The PDK used here is ASAP7 with modified .lib files: the timing, capacitance and power values were changed, while the .lef, .gds and wire RC files are unchanged. All results below are for the modified .lib, and differ from what the original PDK gives.

===== src/rtl/mux_saidas_display.sv =====
// mux_saidas_display
//   Registered display-source selector for the coffee machine. Picks one of
//   NCH display-code channels by the controller state, blanks unmapped
//   states, and adds per-channel blinking that restarts on every state
//   change so a new message always opens in its visible half.
//
// Ports:
//   clock        in   system clock, rising edge
//   reset        in   synchronous, active-high reset
//   sd_in        in   NCH*DW packed channel codes, channel k = sd_in[k*DW +: DW]
//   estado       in   SW-bit controller state, selects channel estado
//   blink_en     in   NCH per-channel blink enables
//   bits_display out  DW-bit registered display code
//   sel_valid    out  registered, 1 when estado < NCH
//   blink_phase  out  registered, 1 = visible half, 0 = blanked half
module mux_saidas_display #(
  parameter int            NCH       = 5,
  parameter int            SW        = 3,
  parameter int            DW        = 4,
  parameter logic [DW-1:0] BLANK     = {DW{1'b1}},
  parameter int            BLINK_DIV = 25000000
) (
  input  logic                clock,
  input  logic                reset,
  input  logic [NCH*DW-1:0]   sd_in,
  input  logic [SW-1:0]       estado,
  input  logic [NCH-1:0]      blink_en,
  output logic [DW-1:0]       bits_display,
  output logic                sel_valid,
  output logic                blink_phase
);

  // Comparison width wide enough to hold both estado and NCH itself, so
  // that NCH >= 2^SW makes every estado valid instead of wrapping.
  localparam int CLOG_NCH = $clog2(NCH) + 1;
  localparam int CMPW     = (SW > CLOG_NCH) ? SW : CLOG_NCH;
  localparam int CW       = (BLINK_DIV > 1) ? $clog2(BLINK_DIV) : 1;
  localparam logic [CW-1:0]   CNT_LAST = CW'(BLINK_DIV - 1);
  localparam logic [CMPW-1:0] NCH_CMP  = CMPW'(NCH);

  logic [CW-1:0]   cnt_r;
  logic [CW-1:0]   cnt_s;
  logic            phase_s;
  logic [SW-1:0]   estado_prev_r;
  logic [CMPW-1:0] estado_ext_s;
  logic            valid_s;
  logic [DW-1:0]   chan_s;
  logic            blink_s;
  logic [DW-1:0]   display_s;

  // Blink counter / phase next state; a state change outranks a wrap.
  always_comb begin
    cnt_s   = cnt_r;
    phase_s = blink_phase;
    if (estado != estado_prev_r) begin
      cnt_s   = {CW{1'b0}};
      phase_s = 1'b1;
    end else if (cnt_r == CNT_LAST) begin
      cnt_s   = {CW{1'b0}};
      phase_s = ~blink_phase;
    end else begin
      cnt_s   = cnt_r + CW'(1);
      phase_s = blink_phase;
    end
  end

  // Channel select and display code; blanking uses the next-state phase so
  // bits_display and blink_phase change together.
  always_comb begin
    estado_ext_s = CMPW'(estado);
    valid_s      = (estado_ext_s < NCH_CMP);
    chan_s       = BLANK;
    blink_s      = 1'b0;
    for (int k = 0; k < NCH; k++) begin
      chan_s  = (estado_ext_s == CMPW'(k)) ? sd_in[k*DW +: DW] : chan_s;
      blink_s = (estado_ext_s == CMPW'(k)) ? blink_en[k]       : blink_s;
    end
    if (!valid_s) begin
      display_s = BLANK;
    end else if (blink_s && !phase_s) begin
      display_s = BLANK;
    end else begin
      display_s = chan_s;
    end
  end

  // Output, counter and previous-state registers with synchronous reset.
  always_ff @(posedge clock) begin
    if (reset) begin
      bits_display  <= BLANK;
      sel_valid     <= 1'b0;
      blink_phase   <= 1'b1;
      cnt_r         <= {CW{1'b0}};
      estado_prev_r <= {SW{1'b0}};
    end else begin
      bits_display  <= display_s;
      sel_valid     <= valid_s;
      blink_phase   <= phase_s;
      cnt_r         <= cnt_s;
      estado_prev_r <= estado;
    end
  end

endmodule


===== config.mk =====
export PLATFORM = asap7
export DESIGN_NAME = mux_saidas_display
export DESIGN_NICKNAME = d
export VERILOG_FILES = /design/src/rtl/mux_saidas_display.sv
export SDC_FILE = /design/constraint.sdc
export NUM_CORES = 1
export LEC_CHECK = 0
export ABC_AREA = 0
export BC_NLDM_LIB_FILES = /design/modified/asap7sc7p5t_AO_RVT_FF_nldm_211120.lib /design/modified/asap7sc7p5t_INVBUF_RVT_FF_nldm_220122.lib /design/modified/asap7sc7p5t_OA_RVT_FF_nldm_211120.lib /design/modified/asap7sc7p5t_SIMPLE_RVT_FF_nldm_211120.lib /design/modified/asap7sc7p5t_SEQ_RVT_FF_nldm_220123.lib
export BUFFER_PORTS_ARGS = -buffer_cell BUFx2_ASAP7_75t_R
export CORE_UTILIZATION = 40
export CORNER = BC
export CTS_CLUSTER_DIAMETER = 5
export DETAILED_ROUTE_END_ITERATION = 10
export GPL_ROUTABILITY_DRIVEN = 0
export MAX_ROUTING_LAYER = M5
export PLACE_DENSITY = 0.7
export SETUP_SLACK_MARGIN = 40.0
export SLEW_MARGIN = 30
export SYNTH_ARGS = -nofsm -noshare
export SYNTH_HDL_FRONTEND = slang
export SYNTH_SLANG_ARGS = --single-unit

===== constraint.sdc =====
# times in ps, capacitances in fF
create_clock -name clock -period 540 [get_ports clock]
set_input_delay 135 -clock clock [delete_from_list [all_inputs] [get_ports clock]]
set_output_delay 135 -clock clock [all_outputs]
set_load 2 [all_outputs]

===== asap7_excerpts/config.mk =====
# Some lines of asap7/config.mk
# A value set with ?= is a default, which the design's own settings replace.
export DONT_USE_CELLS          = *x1p*_ASAP7* *xp*_ASAP7*
export DONT_USE_CELLS          += SDF* ICG*
export IO_PLACER_H             ?= M4
export IO_PLACER_V             ?= M5
export MIN_ROUTING_LAYER       ?= M2
export MIN_CLK_ROUTING_LAYER   ?= M4
export MAX_ROUTING_LAYER       ?= M7

===== asap7_excerpts/tech.lef =====
# Some lines of asap7/lef/asap7_tech_1x_201209.lef
LAYER M1
  TYPE ROUTING ;
  DIRECTION VERTICAL ;
  PITCH 0.036 ;
  WIDTH 0.018 ;
END M1
LAYER M2
  TYPE ROUTING ;
  DIRECTION HORIZONTAL ;
  WIDTH 0.018 ;
  PITCH 0.045 0.036 ;
END M2
LAYER M3
  TYPE ROUTING ;
  DIRECTION VERTICAL ;
  PITCH 0.036 ;
  WIDTH 0.018 ;
END M3
LAYER M4
  TYPE ROUTING ;
  DIRECTION HORIZONTAL ;
  PITCH 0.048 ;
  WIDTH 0.024 ;
END M4
LAYER M5
  TYPE ROUTING ;
  DIRECTION VERTICAL ;
  PITCH 0.048 ;
  WIDTH 0.024 ;
END M5
LAYER M6
  TYPE ROUTING ;
  DIRECTION HORIZONTAL ;
  PITCH 0.064 ;
  WIDTH 0.032 ;
END M6
LAYER M7
  TYPE ROUTING ;
  DIRECTION VERTICAL ;
  PITCH 0.064 ;
  WIDTH 0.032 ;
  TYPE ROUTING ;
  DIRECTION VERTICAL ;
END M7
# Some lines of asap7/lef/asap7sc7p5t_28_R_1x_220121a.lef
SITE asap7sc7p5t
  CLASS CORE ;
  SIZE 0.054 BY 0.270 ;
END asap7sc7p5t

===== asap7_excerpts/setRC.tcl =====
# Some lines of asap7/setRC.tcl
# kohm/um and fF/um, for estimates until the routed wires are extracted.
set_layer_rc -layer M2 -resistance 4.62311E-02 -capacitance 1.84542E-01
set_layer_rc -layer M3 -resistance 3.63251E-02 -capacitance 1.53955E-01
set_layer_rc -layer M4 -resistance 2.03083E-02 -capacitance 1.89434E-01
set_layer_rc -layer M5 -resistance 1.93005E-02 -capacitance 1.71593E-01
set_layer_rc -layer M6 -resistance 1.18619E-02 -capacitance 1.76146E-01
set_layer_rc -layer M7 -resistance 1.25311E-02 -capacitance 1.47030E-01
set_wire_rc -signal -resistance 3.23151E-02 -capacitance 1.73323E-01
set_wire_rc -clock -resistance 5.13971E-02 -capacitance 1.44549E-01

===== asap7_excerpts/modified/cells.lib =====
/* modified .lib: these are not the original PDK's values */
/* Excerpt of the modified library that the flow read. It holds, for a selection of cell families,
   the type with the most total area after synthesis of run 1. Some cells of the worst setup path
   after synthesis of run 1 are included. Some of that path's arcs have their delay table, with only
   the index points near the path's slews and loads. Where several tables fit an arc's edges, the
   slowest sets its delay; tables that set no delay on this path are left out. The other tables are
   samples, cut to their first index points. Units and nominal conditions, the same in each file,
   are given once. Other cells, attributes and tables are omitted. */
/* /design/modified/asap7sc7p5t_AO_RVT_FF_nldm_211120.lib (modified) */
library (asap7sc7p5t_AO_RVT_FF_nldm_211120) {
  delay_model : table_lookup;
  capacitive_load_unit (1,ff);
  leakage_power_unit : "1pW";
  time_unit : "1ps";
  voltage_unit : "1V";
  nom_voltage : 0.77;
  lu_table_template (delay_template_7x7_x1) {
    variable_1 : input_net_transition;
    variable_2 : total_output_net_capacitance;
  }
  cell (AO21x1_ASAP7_75t_R) {
    area : 0.08748;
    leakage_power () {
      value : 51.6695;
    }
    pin (Y) {
      direction : output;
      function : "(A1 * A2) + (B)";
      max_capacitance : 46.08;
    }
    pin (A1) {
      direction : input;
      capacitance : 0.700609;
    }
    pin (A2) {
      direction : input;
      capacitance : 0.716615;
    }
    pin (B) {
      direction : input;
      capacitance : 0.716943;
    }
  }
  cell (AO32x1_ASAP7_75t_R) {
    area : 0.11664;
    pin (Y) {
      direction : output;
      function : "(A1 * A2 * A3) + (B1 * B2)";
      max_capacitance : 46.08;
      timing () {
        related_pin : "A3";
        timing_sense : positive_unate;
        timing_type : combinational;
        when : "(A1 * A2 * B1 * !B2)";
        cell_fall (delay_template_7x7_x1) {
          index_1 ("5, 10, 20");
          index_2 ("0.72, 1.44");
          values ( \
            "34.4568, 38.36", \
            "36.3176, 40.2293", \
            "40.1247, 44.0376" \
          );
        }
      }
    }
    pin (A1) {
      direction : input;
      capacitance : 0.628204;
    }
    pin (A2) {
      direction : input;
      capacitance : 0.530803;
    }
    pin (A3) {
      direction : input;
      capacitance : 0.584716;
    }
    pin (B1) {
      direction : input;
      capacitance : 0.549077;
    }
    pin (B2) {
      direction : input;
      capacitance : 0.500691;
    }
  }
}
/* /design/modified/asap7sc7p5t_INVBUF_RVT_FF_nldm_220122.lib (modified) */
library (asap7sc7p5t_INVBUF_RVT_FF_nldm_211120) {
  lu_table_template (delay_template_7x7_x1) {
    variable_1 : input_net_transition;
    variable_2 : total_output_net_capacitance;
  }
  cell (BUFx2_ASAP7_75t_R) {
    area : 0.0729;
    leakage_power () {
      value : 44.3591;
    }
    pin (Y) {
      direction : output;
      function : "A";
      max_capacitance : 92.16;
      timing () {
        related_pin : "A";
        timing_sense : positive_unate;
        timing_type : combinational;
        cell_fall (delay_template_7x7_x1) {
          index_1 ("10, 20");
          index_2 ("1.44, 2.88, 5.76, 11.52");
          values ( \
            "17.5886, 20.1768, 24.6066, 32.7263", \
            "21.2456, 23.8439, 28.2769, 36.3472" \
          );
        }
      }
    }
    pin (A) {
      direction : input;
      capacitance : 0.750155;
    }
  }
  cell (INVx1_ASAP7_75t_R) {
    area : 0.04374;
    leakage_power () {
      value : 17.6127;
    }
    pin (Y) {
      direction : output;
      function : "!A";
      max_capacitance : 46.08;
      timing () {
        related_pin : "A";
        timing_sense : negative_unate;
        timing_type : combinational;
        cell_rise (delay_template_7x7_x1) {
          index_1 ("5, 10");
          index_2 ("0.72, 1.44");
          values ( \
            "7.82505, 10.8004", \
            "10.0519, 13.3341" \
          );
        }
      }
    }
    pin (A) {
      direction : input;
      capacitance : 0.717902;
    }
  }
}
/* /design/modified/asap7sc7p5t_OA_RVT_FF_nldm_211120.lib (modified) */
library (asap7sc7p5t_OA_RVT_FF_nldm_211120) {
  lu_table_template (delay_template_7x7_x1) {
    variable_1 : input_net_transition;
    variable_2 : total_output_net_capacitance;
  }
  cell (OA21x2_ASAP7_75t_R) {
    area : 0.10206;
    pin (Y) {
      direction : output;
      function : "(A1 * B) + (A2 * B)";
      max_capacitance : 92.16;
      timing () {
        related_pin : "A2";
        timing_sense : positive_unate;
        timing_type : combinational;
        cell_fall (delay_template_7x7_x1) {
          index_1 ("10, 20, 40, 80");
          index_2 ("1.44, 2.88");
          values ( \
            "31.4552, 35.6417", \
            "36.615, 40.8218", \
            "44.6827, 49.0647", \
            "56.3288, 60.9282" \
          );
        }
      }
    }
    pin (A1) {
      direction : input;
      capacitance : 0.729661;
    }
    pin (A2) {
      direction : input;
      capacitance : 0.765218;
    }
    pin (B) {
      direction : input;
      capacitance : 0.750859;
    }
  }
  cell (OAI21x1_ASAP7_75t_R) {
    area : 0.11664;
    leakage_power () {
      value : 64.1022;
    }
    pin (Y) {
      direction : output;
      function : "(!A1 * !A2) + (!B)";
      max_capacitance : 46.08;
    }
    pin (A1) {
      direction : input;
      capacitance : 1.46227;
    }
    pin (A2) {
      direction : input;
      capacitance : 1.27313;
    }
    pin (B) {
      direction : input;
      capacitance : 1.62709;
    }
  }
}
/* /design/modified/asap7sc7p5t_SIMPLE_RVT_FF_nldm_211120.lib (modified) */
library (asap7sc7p5t_SIMPLE_RVT_FF_nldm_250407) {
  lu_table_template (delay_template_7x7) {
    variable_1 : input_net_transition;
    variable_2 : total_output_net_capacitance;
  }
  power_lut_template (power_template_7x7) {
    variable_1 : input_transition_time;
    variable_2 : total_output_net_capacitance;
  }
  cell (AND2x2_ASAP7_75t_R) {
    area : 0.08748;
    pin (Y) {
      direction : output;
      function : "(A * B)";
      max_capacitance : 92.16;
      timing () {
        related_pin : "B";
        timing_sense : positive_unate;
        timing_type : combinational;
        cell_fall (delay_template_7x7) {
          index_1 ("10, 20");
          index_2 ("1.44, 2.88");
          values ( \
            "21.1772, 24.2283", \
            "25.5267, 28.5569" \
          );
        }
      }
    }
    pin (A) {
      direction : input;
      capacitance : 0.582493;
    }
    pin (B) {
      direction : input;
      capacitance : 0.594321;
    }
  }
  cell (AND3x1_ASAP7_75t_R) {
    area : 0.08748;
    cell_leakage_power : 59.9685;
    leakage_power () {
      value : 59.9685;
    }
    pin (Y) {
      direction : output;
      function : "(A * B * C)";
      max_capacitance : 46.08;
      internal_power () {
        related_pin : "C";
        rise_power (power_template_7x7) {
          index_1 ("5, 10");
          index_2 ("0.72, 1.44, 2.88");
          values ( \
            "0.300564, 0.308726, 0.318576", \
            "0.291701, 0.299775, 0.309656" \
          );
        }
      }
    }
    pin (A) {
      direction : input;
      capacitance : 0.672922;
    }
    pin (B) {
      direction : input;
      capacitance : 0.63082;
    }
    pin (C) {
      direction : input;
      capacitance : 0.66478;
    }
  }
  cell (NAND2x1_ASAP7_75t_R) {
    area : 0.08748;
    cell_leakage_power : 40.8928;
    leakage_power () {
      value : 40.8928;
    }
    pin (Y) {
      direction : output;
      function : "(!A) + (!B)";
      max_capacitance : 46.08;
      timing () {
        related_pin : "A";
        timing_sense : negative_unate;
        timing_type : combinational;
        cell_rise (delay_template_7x7) {
          index_1 ("20, 40, 80");
          index_2 ("0.72, 1.44");
          values ( \
            "12.7861, 15.2785", \
            "17.1522, 20.3555", \
            "23.5322, 27.7339" \
          );
        }
      }
      internal_power () {
        related_pin : "B";
        rise_power (power_template_7x7) {
          index_1 ("5, 10, 20");
          index_2 ("0.72, 1.44, 2.88");
          values ( \
            "0.341869, 0.373774, 0.402966", \
            "0.311805, 0.339486, 0.371682", \
            "0.301176, 0.317736, 0.339951" \
          );
        }
      }
    }
    pin (A) {
      direction : input;
      capacitance : 1.41346;
    }
    pin (B) {
      direction : input;
      capacitance : 1.41552;
    }
  }
  cell (NOR2x1_ASAP7_75t_R) {
    area : 0.08748;
    cell_leakage_power : 21.1015;
    leakage_power () {
      value : 21.1015;
    }
    pin (Y) {
      direction : output;
      function : "(!A * !B)";
      max_capacitance : 46.08;
      timing () {
        related_pin : "A";
        timing_sense : negative_unate;
        timing_type : combinational;
        cell_fall (delay_template_7x7) {
          index_1 ("20, 40");
          index_2 ("1.44, 2.88, 5.76, 11.52");
          values ( \
            "20.2318, 26.17, 36.7466, 57.5479", \
            "26.1449, 33.8622, 46.4496, 67.5975" \
          );
        }
      }
    }
    pin (A) {
      direction : input;
      capacitance : 1.19838;
    }
    pin (B) {
      direction : input;
      capacitance : 1.21461;
    }
  }
  cell (OR2x2_ASAP7_75t_R) {
    area : 0.08748;
    cell_leakage_power : 104.663;
    leakage_power () {
      value : 104.663;
    }
    pin (Y) {
      direction : output;
      function : "(A) + (B)";
      max_capacitance : 92.16;
    }
    pin (A) {
      direction : input;
      capacitance : 0.671719;
    }
    pin (B) {
      direction : input;
      capacitance : 0.669289;
    }
  }
  cell (OR3x1_ASAP7_75t_R) {
    area : 0.08748;
    pin (Y) {
      direction : output;
      function : "(A) + (B) + (C)";
      max_capacitance : 46.08;
      timing () {
        related_pin : "C";
        timing_sense : positive_unate;
        timing_type : combinational;
        cell_fall (delay_template_7x7) {
          index_1 ("10, 20, 40");
          index_2 ("2.88, 5.76, 11.52");
          values ( \
            "36.243, 45.9932, 64.0446", \
            "38.4776, 48.2362, 66.3049", \
            "42.1187, 52.0153, 70.1529" \
          );
        }
      }
    }
    pin (A) {
      direction : input;
      capacitance : 0.764823;
    }
    pin (B) {
      direction : input;
      capacitance : 0.717429;
    }
    pin (C) {
      direction : input;
      capacitance : 0.756134;
    }
  }
  cell (XNOR2x2_ASAP7_75t_R) {
    area : 0.16038;
    cell_leakage_power : 109.599;
    leakage_power () {
      value : 109.599;
    }
    pin (Y) {
      direction : output;
      function : "(A * B) + (!A * !B)";
      max_capacitance : 92.16;
      timing () {
        related_pin : "A";
        timing_sense : non_unate;
        timing_type : combinational;
        cell_rise (delay_template_7x7) {
          index_1 ("5, 10, 20");
          index_2 ("1.44, 2.88");
          values ( \
            "26.5412, 29.4435", \
            "28.0201, 30.9293", \
            "30.6085, 33.514" \
          );
        }
      }
    }
    pin (A) {
      direction : input;
      capacitance : 1.36362;
    }
    pin (B) {
      direction : input;
      capacitance : 1.27807;
    }
  }
}
/* /design/modified/asap7sc7p5t_SEQ_RVT_FF_nldm_220123.lib (modified) */
library (asap7sc7p5t_SEQ_RVT_FF_nldm_220123) {
  lu_table_template (delay_template_7x7) {
    variable_1 : input_net_transition;
    variable_2 : total_output_net_capacitance;
  }
  power_lut_template (passive_power_template_7x1) {
    variable_1 : input_transition_time;
  }
  cell (DFFHQNx1_ASAP7_75t_R) {
    area : 0.2916;
    leakage_power () {
      value : 88.9118;
    }
    pin (QN) {
      direction : output;
      function : "IQN";
      max_capacitance : 46.08;
      timing () {
        related_pin : "CLK";
        timing_sense : non_unate;
        timing_type : rising_edge;
        cell_rise (delay_template_7x7) {
          index_1 ("5, 10");
          index_2 ("0.72, 1.44");
          values ( \
            "43.8814, 48.2121", \
            "45.9261, 50.2051" \
          );
        }
      }
    }
    pin (CLK) {
      direction : input;
      capacitance : 0.53767;
      internal_power () {
        when : "(!D * !QN)";
        fall_power (passive_power_template_7x1) {
          index_1 ("5, 10, 20");
          values ( \
            "0.70804, 0.702325, 0.697238" \
          );
        }
      }
    }
    pin (D) {
      direction : input;
      capacitance : 0.639991;
    }
    ff (IQN,IQNN) {
      clocked_on : "CLK";
      next_state : "!D";
    }
  }
}

Results with the modified .lib:
# The excerpt's cells in the synthesized netlist of run 1
# cell_type count total_area_um2
set synth_cells_by_type {}
lappend synth_cells_by_type {DFFHQNx1 34 9.914}
lappend synth_cells_by_type {AND3x1 21 1.837}
lappend synth_cells_by_type {NAND2x1 21 1.837}
lappend synth_cells_by_type {AND2x2 14 1.225}
lappend synth_cells_by_type {OR2x2 9 0.787}
lappend synth_cells_by_type {OAI21x1 6 0.700}
lappend synth_cells_by_type {XNOR2x2 4 0.642}
lappend synth_cells_by_type {AO21x1 7 0.612}
lappend synth_cells_by_type {INVx1 13 0.569}
lappend synth_cells_by_type {OR3x1 6 0.525}
lappend synth_cells_by_type {NOR2x1 5 0.437}
lappend synth_cells_by_type {BUFx2 5 0.364}
lappend synth_cells_by_type {AO32x1 1 0.117}
lappend synth_cells_by_type {OA21x2 1 0.102}
lappend synth_cells_by_type {{other types (19)} 39 4.826}
lappend synth_cells_by_type {total 186 24.494}

# Cell delays on the worst setup path before layout of run 1
# No wires, ideal clock.
dict set report synth_launch {
  path_kind {input to register}
  input_arrival_ps 135.0
}
# cell_type arc edge_in_out in_slew_ps load_cap_fF arc_delay_ps
set synth_arcs {}
lappend synth_arcs {BUFx3 {A -> Y} {rise -> rise} 0.0 8.18 19.8}
lappend synth_arcs {NOR2x1 {A -> Y} {rise -> fall} 22.6 3.69 30.2}
lappend synth_arcs {OA21x2 {A2 -> Y} {fall -> fall} 38.6 0.75 42.0}
lappend synth_arcs {BUFx2 {A -> Y} {fall -> fall} 12.8 3.71 22.5}
lappend synth_arcs {AND2x2 {B -> Y} {fall -> fall} 14.6 0.58 21.4}
lappend synth_arcs {AO32x1 {A3 -> Y} {fall -> fall} 7.5 0.76 35.6}
lappend synth_arcs {OR3x1 {C -> Y} {fall -> fall} 14.4 5.74 46.9}
lappend synth_arcs {NAND2x1 {A -> Y} {fall -> rise} 42.7 0.64 17.2}
dict set report synth_capture {
  arrival_ps 370.6
  required_ps 522.9
  path_slack_ps 152.3
}

Results with the modified .lib:
==> results.md, run 1 <==
- Status: complete, no violations
- Arr. time, crit path: 396 ps
- CP delay by family, top: simple AND/OR/NAND/NOR gates
- Chip Height: 9.825 um
- Crit path required time: 577 ps
- CTS Sinks: 34
- Syn_area_per_cell: 0.1317 um2
- Critical path buffer and inverter count: 0
- Avg Vias per Cell: 5.792
- Max Fclk: 2788 MHz
- Unique masters post-synth: 33
- Vias in the first global route: 1,605
- I/O pins: 36
- Seq/Total Area, Yosys: 40.48%
- Startpoint types: register
- Most common cell after layout, fill and taps aside: BUFx2
- Worst Tran Pin Value: 72.92 ps
- Final setup viols: 0
- Die width: 9.825 um
- Total Wirelength: 373 um
- CP Capture Type: register
- Critical path fanouts, max: 6
- Clock skew: 3.923 ps
- DRT iter0 DRCs: 19
- Final worst slack: 181.3 ps
- Worst vdd ir: 1.683 mV
- Commonest non-fill, non-tap cells in the layout: 40 x BUFx2, 34 x DFFHQNx1, 21 x NAND2x1, 21 x AND3x1, 14 x AND2x2
- Most frequent CP cell: OR4x2
- DR WL/cell: 1.337 um
- Tcrit/Tclk final: 66.43%
- WS Path Type: register to register
- Htree depth: 2
- Syn nets: 216
- Clock root buffer: BUFx2
- Leak: 12.74 nW
- Overflow after GRT: 0
- Async S/R FF share, synth: 0%
- Dominant synthesized flop cell: DFFHQNx1
- Die area: 96.53 um2
- GRT Total Usage: 6.757%
- Max-Cap Viols: 0
- Cts hold-fix bufs: 0
- Slowest stage delay, CP: 70 ps
- Setup Buffers After CTS: 0
- Layout Nets: 253
- Resized cells post-CTS: 0
- Pins Over Slew Limit: 0
- Slew headroom: 77.21%
- Placement Rows: 28
- DR pass1 iterations: 3
- TritonCTS buffer count: 5
- Clock transition at path regs: 27 ps
- # fillers: 315
- CP Cell Sequence: OR5x2, OR4x2, OR4x2, OR3x2, XOR2x2, AND2x2
- Synth-to-Final Area Change: 18.28%
- Max Buffers Root-to-Sink: 2
- Layout cell share with drive strength beyond 1: 40.81%
- Hold Vio Cnt, Final: 0
- Tmin final: 358.7 ps
- FF+latch count, synth: 34
- Sum Neg Setup Slack: 0 ps
- Pwr/cell area: 6674 mW/mm2
- Number of routed nets with antenna violations: 0
- First-pass GRT wire length: 654 um
- Final Util: 49.28%
- TritonCTS clock tree: built
- Ys Warns: 1
- Post-DP HPWL: 292 um
- Total number of vias: 1,616
- Port bufs: 35
- Largest net degree at the start of global routing: 24
- Clk Latency, worst-skew pair: 47 ps
- Initial core utilization: 41.67%
- Placeable Area: 58.79 um2
- RSZ-0062 raised after global routing: no
- Setup WS pre-CTS: 136.3 ps
- Synthesized area: 24.49 um2
- Slowest CP cell: DFFHQNx1
- Diodes inserted: 0
- Post-Synthesis Cells: 186
- Final routed DRC violation total: 0
- Worst min-delay path category: register to register
-- routing by layer --
layer	GRT usage [%]	routed length, um	vias to the layer above
M1	-	-	707
M2	11.67	162	813
M3	9.289	164	66
M4	1.665	17	30
M5	2.992	28	0
M6	-	0	0
M7	-	0	-
-- final cells by class --
| type | instances | area (um2) | share of cell area, % |
|---|---|---|---|
| Sequential cell | 34 | 9.914 | 34.22 |
| Multi-Input combinational cell | 133 | 13.56 | 46.80 |
| Tap cell | 56 | 1.633 | 5.637 |
| Inverter | 13 | 0.5686 | 1.963 |
| Clock buffer | 7 | 0.6561 | 2.265 |
| Timing Repair Buffer | 36 | 2.639 | 9.109 |
-- state kept, by name (all words and copies together), names as in the netlist --
register       flops
bits_display       4
blink_phase        1
cnt_r             25
estado_prev_r      3
sel_valid          1
-- worst paths after layout --
kind | end | cells after the start | slack [ps] | start
setup / recovery | cnt_r[19]$_SDFF_PP0_ | 6 | 181 | cnt_r[0]$_SDFF_PP0_
hold / removal | cnt_r[4]$_SDFF_PP0_ | 2 | 63 | cnt_r[4]$_SDFF_PP0_
hold reg to reg | cnt_r[4]$_SDFF_PP0_ | 2 | 63 | cnt_r[4]$_SDFF_PP0_
setup reg to reg | cnt_r[19]$_SDFF_PP0_ | 6 | 181 | cnt_r[0]$_SDFF_PP0_
-- worst register-to-register path, stage delays in order, from the launching register on --
cell and delay (ps):
DFFHQNx1 70, OR5x2 67, OR4x2 59, OR4x2 54, OR3x2 43, XOR2x2 36, AND2x2 20
-- Yosys cell counts, types with 2 or more instances --
cell	n	share of area (%)
OR4x1	6	2.5
XOR2x2	4	2.6
OAI21x1	6	2.9
NAND2x1	21	7.5
OR3x1	6	2.1
OR4x2	3	1.4
AO21x1	7	2.5
XNOR2x2	4	2.6
NOR2x1	5	1.8
AND4x1	3	1.3
DFFHQNx1	34	40
OR3x2	2	0.83
AND3x1	21	7.5
OA211x2	4	1.9
AOI21x1	2	0.95
BUFx2	5	1.5
OR2x2	9	3.2
AND2x2	14	5.0
OR2x4	3	1.4
OAI22x1	2	1.2
INVx1	13	2.3
-- through the flow --
| stage | instance area [um2] | hold WS (ps) | instances | power (mW) |
|---|---|---|---|---|
| after floorplan | 24.49 | 59.09 | 186 | 0.1166 |
| after global placement | 28.31 | 60.66 | 272 | 0.1260 |
| after detailed placement | 28.31 | 60.42 | 272 | 0.1260 |
| after CTS | 28.97 | 62.23 | 279 | 0.1947 |
| after global routing | 28.97 | 65.54 | 279 | 0.1988 |
| final | 28.97 | 62.93 | 279 | 0.1934 |
-- logic make-up after synthesis --
family	share of synthesized area, %
buffers and inverters	4.167
XOR/XNOR	5.952
flip-flops	40.48
AO/OA/AOI/OAI	11.61
AND/OR/NAND/NOR	37.80
-- power breakdown --
part           leakage (nW)  internal, mW  switching [mW]
clock                 0.244        0.0379          0.0333
sequential             3.20        0.0935        0.000920
combinational          9.29        0.0156          0.0121
(Power assumes the default switching activity.)
==> run 2, diff against run 1 <==
--- a/config.mk
+++ b/config.mk
@@ -5,7 +5,7 @@
 export SDC_FILE = /design/constraint.sdc
 export NUM_CORES = 1
 export LEC_CHECK = 0
-export ABC_AREA = 0
+export ABC_AREA = 1
 export BC_NLDM_LIB_FILES = /design/modified/asap7sc7p5t_AO_RVT_FF_nldm_211120.lib /design/modified/asap7sc7p5t_INVBUF_RVT_FF_nldm_220122.lib /design/modified/asap7sc7p5t_OA_RVT_FF_nldm_211120.lib /design/modified/asap7sc7p5t_SIMPLE_RVT_FF_nldm_211120.lib /design/modified/asap7sc7p5t_SEQ_RVT_FF_nldm_220123.lib
 export BUFFER_PORTS_ARGS = -buffer_cell BUFx2_ASAP7_75t_R
 export CORE_UTILIZATION = 40
@@ -14,7 +14,7 @@
 export DETAILED_ROUTE_END_ITERATION = 10
 export GPL_ROUTABILITY_DRIVEN = 0
 export MAX_ROUTING_LAYER = M5
-export PLACE_DENSITY = 0.7
+export PLACE_DENSITY = 0.69
 export SETUP_SLACK_MARGIN = 40.0
 export SLEW_MARGIN = 30
 export SYNTH_ARGS = -nofsm -noshare
==> constraint.sdc (replaced) <==
# times in ps, capacitances in fF
create_clock -name clock -period 360 [get_ports clock]
set_input_delay 90 -clock clock [delete_from_list [all_inputs] [get_ports clock]]
set_output_delay 90 -clock clock [all_outputs]
set_load 2 [all_outputs]
Results with the modified .lib:
==> run 2 against run 1 <==
Compared with the run above: sequential power is 49% higher; global-route usage hardly changed; total power up 63%; worst setup slack got worse by 130 ps; cell count grew 38%; clock skew up 1.1 ps; fmax rose by 16%; largest power group unchanged.
==> results.md, run 2 <==
- Psw: 0.08190 mW
- Tcrit/Tclk final: 85.68%
- RSZ-0062 raised after global routing: yes
- Sum Neg Setup Slack: 0 ps
- Diodes inserted: 0
- Clk Latency, worst-skew pair: 49 ps
- Layout cell share with drive strength beyond 1: 31.56%
- Placed Area: 36.35 um2
- Worst hold margin: 60.63 ps
- Synthesized area: 32.24 um2
- Hold Path End: estado_prev_r[1]$_SDFF_PP0_
- Synth area leaders: DFFHQNx1 31%, NAND2x1 16%, NOR2x1 9.5%
- Max Fclk: 3242 MHz
- Initial core utilization: 41.87%
- Pins Over Slew Limit: 0
- TritonCTS clock tree: built
- Placement Rows: 32
- Worst r2r path cells: 9
- CP Capture Type: register
- Pwr/cell area: 8333 mW/mm2
- Arr. time, crit path: 346 ps
- Worst R2R Start: cnt_r[0]$_SDFF_PP0_
- Hold Path Depth: 2
- Syn nets: 303
- Clock root buffer: BUFx2
- First-pass GRT wire length: 840 um
- Max Buffers Root-to-Sink: 2
- Post-Layout Inst Area: 37.79 um2
- Leak: 14.34 nW
- Total number of vias: 2,032
- Cts hold-fix bufs: 0
- Crit path required time: 398 ps
- Power, Total: 0.3149 mW
- Hold Vio Cnt, Final: 0
- Slew headroom: 79.41%
- Worst min-delay path category: input port to register
- DR WL/cell: 1.211 um
- Int Pwr: 0.2330 mW
- Part of the power in registers: 44.6%
- Startpoint types: register
- Layout Nets: 349
- Layout Cells excl Fill: 384
- Worst Tran Pin Value: 65.88 ps
- Vias in the first global route: 2,047
- HP Start: reset
- I/O pins: 36
- Largest net degree at the start of global routing: 17
- Critical path fanouts, max: 16
- TritonCTS buffer count: 5
- Ys Warns: 1
- Top cells by count, synth: 58 x NAND2x1, 49 x INVx1, 35 x NOR2x1
- Die width: 10.98 um
- Avg Vias per Cell: 5.292
- Synth area leader: DFFHQNx1
- Cell with the most instances after synthesis: NAND2x1
- Final routed DRC violation total: 0
- Top reg by flops: cnt_r
- Syn_area_per_cell: 0.1181 um2
- Port bufs: 35
- Area share of the leading cell type in the synthesized netlist: 30.76%
- Placeable Area: 76.98 um2
- Largest register FFs: 25
- Htree depth: 2
- Clock transition at path regs: 33 ps
- R2r setup slk: 52 ps
- FF+latch count, synth: 34
- Final worst slack: 51.56 ps
- Reg2reg end: cnt_r[12]$_SDFF_PP0_
- Final setup viols: 0
- Overflow after GRT: 0
- Placed cell count: 370
- Total Wirelength: 465 um
- DR pass1 iterations: 2
- Chip Height: 10.98 um
- DRT iter0 DRCs: 33
- Status: complete, no violations
- Critical path buffer and inverter count: 2
- Post-DP HPWL: 394.9 um
- GRT Total Usage: 6.784%
- Number of routed nets with antenna violations: 0
- Max-Cap Viols: 0
- Synth-to-Final Area Change: 17.23%
- CP delay by family, top: simple AND/OR/NAND/NOR gates
- Most common cell after layout, fill and taps aside: NAND2x1
- Slowest CP cell: DFFHQNx2
- Setup WS pre-CTS: 20.34 ps
- Sw Ratio: 26.01%
- CP Cell Sequence: NOR2x2, NAND2x2, INVx6, NAND2x2, NOR2x2, NAND2x2, NAND2x2, INVx8, AND3x4
- Die area: 120.5 um2
- Largest regs: cnt_r (25), bits_display (4), estado_prev_r (3)
- Dominant synthesized flop cell: DFFHQNx1
- Async S/R FF share, synth: 0%
- Unique masters post-synth: 29
- CTS Sinks: 34
- Slowest stage delay, CP: 70 ps
- Worst vdd ir: 2.017 mV
- Final Util: 49.09%
- Clock skew: 4.990 ps
- Clock share of power: 40.7%
- Post-Synthesis Cells: 273
- Tmin final: 308.4 ps
- Most frequent CP cell: NAND2x2
- Commonest non-fill, non-tap cells in the layout: 58 x NAND2x1, 48 x INVx1, 40 x BUFx2
- WS Path Type: register to register
- # fillers: 413
- Gate power share: 14.7%
- Seq/Total Area, Yosys: 30.76%
run 2: cell count changes after synthesis, moves of 7 or more:
cell,previous run,this run
AND2x2,14,6
AO21x1,7,0
AND3x1,21,7
NAND3x1,0,16
NOR2x1,5,35
INVx1,13,49
NAND2x1,21,58
run 2: what timing repair did:
| item | 4_1_cts | 5_1_grt |
|---|---|---|
| setup buffers | 0 | 6 |
| gates resized for setup | 1 | 2 |
| setup endpoints to repair | 15 | 16 |
| pin swaps | 1 | 4 |
run 2: worst max-delay path by stage:
stage                           end  slack, ps                start  cells after the start
2_1_floorplan  cnt_r[13]$_SDFF_PP0_         40            estado[0]                      8
3_3_place_gp    cnt_r[9]$_SDFF_PP0_         22            estado[1]                      7
3_5_place_dp   cnt_r[12]$_SDFF_PP0_         20            estado[1]                      7
4_1_cts        cnt_r[24]$_SDFF_PP0_         38  cnt_r[0]$_SDFF_PP0_                      8
5_1_grt        cnt_r[12]$_SDFF_PP0_         36  cnt_r[4]$_SDFF_PP0_                      9
6_report       cnt_r[12]$_SDFF_PP0_         52  cnt_r[0]$_SDFF_PP0_                      9
run 2: area by class of cell:
cell class / count / area (um2) / area share, %
multi-input combinational: 180 / 19.22 / 50.85
inverter: 54 / 2.610 / 6.906
clock buffer: 6 / 0.6853 / 1.813
sequential: 34 / 9.929 / 26.27
tap: 64 / 1.866 / 4.938
timing repair buffer: 44 / 3.339 / 8.835
clock inverter: 2 / 0.1458 / 0.3858
run 2: worst reg2reg max path: stages (launching register included):
cell	delay (ps)
DFFHQNx2	70
NOR2x2	32
NAND2x2	30
INVx6	17
NAND2x2	13
NOR2x2	22
NAND2x2	19
NAND2x2	23
INVx8	35
AND3x4	37
run 2: per-layer routing:
| metal | GRT usage, % | vias to the layer above | wire [um] |
|---|---|---|---|
| M6 | - | 0 | 0 |
| M4 | 1.751 | 22 | 22 |
| M2 | 11.68 | 1032 | 203 |
| M1 | - | 919 | - |
| M5 | 2.058 | 0 | 18 |
| M7 | - | - | 0 |
| M3 | 9.995 | 59 | 220 |
run 2: logic make-up after synthesis:
group / Yosys count / synth area share [%]
and+or+nand+nor: 156 / 50.07
buffers and inverters: 59 / 9.815
DFF: 34 / 30.76
AOI/OAI and AO/OA: 17 / 5.880
xor gates and xnor gates: 7 / 3.483
run 2: power by group through the flow:
stage	logic, mW	registers, mW	clock network, mW
global route	0.0482	0.141	0.133
global placement	0.0460	0.146	0
detailed placement	0.0462	0.146	0
finish	0.0463	0.141	0.128
CTS	0.0462	0.141	0.130
floorplan	0.0342	0.146	0
==> run 3, diff against run 2 <==
--- a/config.mk
+++ b/config.mk
@@ -15,6 +15,7 @@
 export GPL_ROUTABILITY_DRIVEN = 0
 export MAX_ROUTING_LAYER = M5
 export PLACE_DENSITY = 0.69
+export REMOVE_ABC_BUFFERS = 1
 export SETUP_SLACK_MARGIN = 40.0
 export SLEW_MARGIN = 30
 export SYNTH_ARGS = -nofsm -noshare
Results with the modified .lib:
==> run 3 against run 2 <==
Compared with the run above: worst setup slack worse by 1.2 ps; flip-flop and latch count unchanged; die area unchanged; design area down 1.1%; utilization down 0.53 points; global-route usage down 0.22 points; count of clock-buffer cells in the layout up 1; critical path type unchanged; largest cell class unchanged.
==> results.md, run 3 (synthesis gave the netlist of run 2 again) <==
- Synth-to-Final Area Change: 15.97%
- Final setup viols: 0
- Slowest stage delay, CP: 70 ps
- Number of routed nets with antenna violations: 0
- Clk Latency, worst-skew pair: 49 ps
- Max-Cap Viols: 0
- Hold Path End: cnt_r[13]$_SDFF_PP0_
- RSZ-0062 raised after global routing: yes
- DR WL/cell: 1.218 um
- Hold Path Depth: 2
- Worst Tran Pin Value: 65.15 ps
- M2 Use GR: 10.76%
- Total number of vias: 1,967
- Most common cell after layout, fill and taps aside: NAND2x1
- TritonCTS clock tree: built
- Clock transition at path regs: 32 ps
- Vias in the first global route: 2,053
- Top reg by flops: cnt_r
- Pwr/cell area: 8135 mW/mm2
- Final routed DRC violation total: 0
- Avg Vias per Cell: 5.176
- Layout Nets: 345
- M4 usage: 1.982%
- Arr. time, crit path: 348 ps
- Startpoint types: register
- Placeable Area: 76.98 um2
- Reg2reg end: cnt_r[12]$_SDFF_PP0_
- Slowest CP cell: DFFHQNx2
- GRT Total Usage: 6.560%
- Status: complete, no violations
- Max Buffers Root-to-Sink: 2
- Htree depth: 2
- Clock skew: 5.642 ps
- Worst r2r path cells: 9
- Worst min-delay path category: register to register
- Hold Vio Cnt, Final: 0
- M3 Usage GRT: 10.30%
- Placement Rows: 32
- Initial core utilization: 41.87%
- Crit. Startpoint: cnt_r[0]$_SDFF_PP0_
- Largest register FFs: 25
- Commonest non-fill, non-tap cells in the layout: 58 x NAND2x1, 48 x INVx1, 40 x BUFx2
- Setup WS pre-CTS: 22.22 ps
- WS Path Type: register to register
- Worst vdd ir: 1.844 mV
- Worst R2R Start: cnt_r[0]$_SDFF_PP0_
- CTS Sinks: 34
- Critical path fanouts, max: 16
- Crit path required time: 398 ps
- Tcrit/Tclk final: 86.01%
- Post-DP HPWL: 398.4 um
- Pins Over Slew Limit: 0
- # fillers: 418
- Port bufs: 35
- Cts hold-fix bufs: 0
- Slew headroom: 79.64%
- R2r setup slk: 50 ps
- Largest net degree at the start of global routing: 17
- I/O pins: 36
- Final Util: 48.56%
- M3 routed WL: 226 um
- CP Cell Sequence: NOR2x2, NAND2x2, INVx6, NAND2x2, NOR2x2, NAND2x2, NAND2x2, INVx8, AND3x4
- Clock root buffer: BUFx2
- CP Capture Type: register
- Total Wirelength: 463 um
- DR pass1 iterations: 2
- Layout cell share with drive strength beyond 1: 30.70%
- Most frequent CP cell: NAND2x2
- Diodes inserted: 0
- Max Fclk: 3229 MHz
- Tmin final: 309.6 ps
- TritonCTS buffer count: 5
- Largest regs: cnt_r (25), bits_display (4), estado_prev_r (3)
- WL M2: 200 um
- Chip Height: 10.98 um
- Overflow after GRT: 0
- DRT iter0 DRCs: 28
- Sum Neg Setup Slack: 0 ps
- Die area: 120.5 um2
- Die width: 10.98 um
- Final worst slack: 50.35 ps
- HP Start: cnt_r[13]$_SDFF_PP0_
- First-pass GRT wire length: 815 um
- Routed wl M4: 24 um
- Leak: 13.93 nW
- Busiest metal layer after global routing: M2
==> run 3: changes by cell type in the layout (fill, tap and decap cells not counted) <==
cell     delta
BUFx16f     -1
BUFx3       -4
BUFx6f      +1
BUFx8       +1
INVx3       -2
INVx4       +1
==> run 3: per-stage QoR <==
step,power (mW),area [um2],hold WS (ps),instances
2_1_floorplan,0.1735,31.67,58.49,268
3_3_place_gp,0.1924,36.44,60.08,371
3_5_place_dp,0.1926,36.44,61.44,371
4_1_cts,0.3066,37.28,62.64,379
5_1_grt,0.3123,37.38,60.77,380
6_report,0.3041,37.38,62.20,380
==> run 3: cell type report <==
type	instances	area, um2	area share [%]
Sequential cell	34	9.929	26.56
Timing Repair Buffer	40	2.989	7.995
Inverter	54	2.610	6.981
Tap cell	64	1.866	4.992
Clock inverter	1	0.08748	0.2340
Clock buffer	7	0.6853	1.833
Multi-Input combinational cell	180	19.22	51.40
==> run 3: worst max-delay path by stage <==
stage                                 endpoint  depth (start not counted)
after floorplan           cnt_r[12]$_SDFF_PP0_                          7
after global placement    cnt_r[12]$_SDFF_PP0_                          7
after detailed placement  cnt_r[12]$_SDFF_PP0_                          7
after CTS                 cnt_r[16]$_SDFF_PP0_                          7
after global routing       cnt_r[9]$_SDFF_PP0_                          9
final                     cnt_r[12]$_SDFF_PP0_                          9
==> run 3: repair_timing <==
action / 4_1_cts / 5_1_grt
gates resized for setup: 2 / 1
setup endpoints to repair: 7 / 18
setup buffers: 0 / 1
==> run 3: worst max-delay path: cells and delay by family, from the launching register on <==
family / cells / cell delay [ps]
AND/OR/NAND/NOR: 7 / 177
flip-flops: 1 / 70
buffers and inverters: 2 / 47
==> run 3: where the power goes <==
group	total, mW	leakage, nW	switching, mW	internal (mW)
Clock	0.117	0.290	0.0532	0.0640
Combinational	0.0464	10.4	0.0231	0.0232
Sequential	0.141	3.22	0.00115	0.139
==> run 3: metal layers <==
metal | share of wire [%] | up-vias
M5 | 2.4 | 0
M6 | 0 | 0
M2 | 43 | 982
M4 | 5.2 | 13
M3 | 49 | 61
M7 | 0 | -
M1 | - | 911
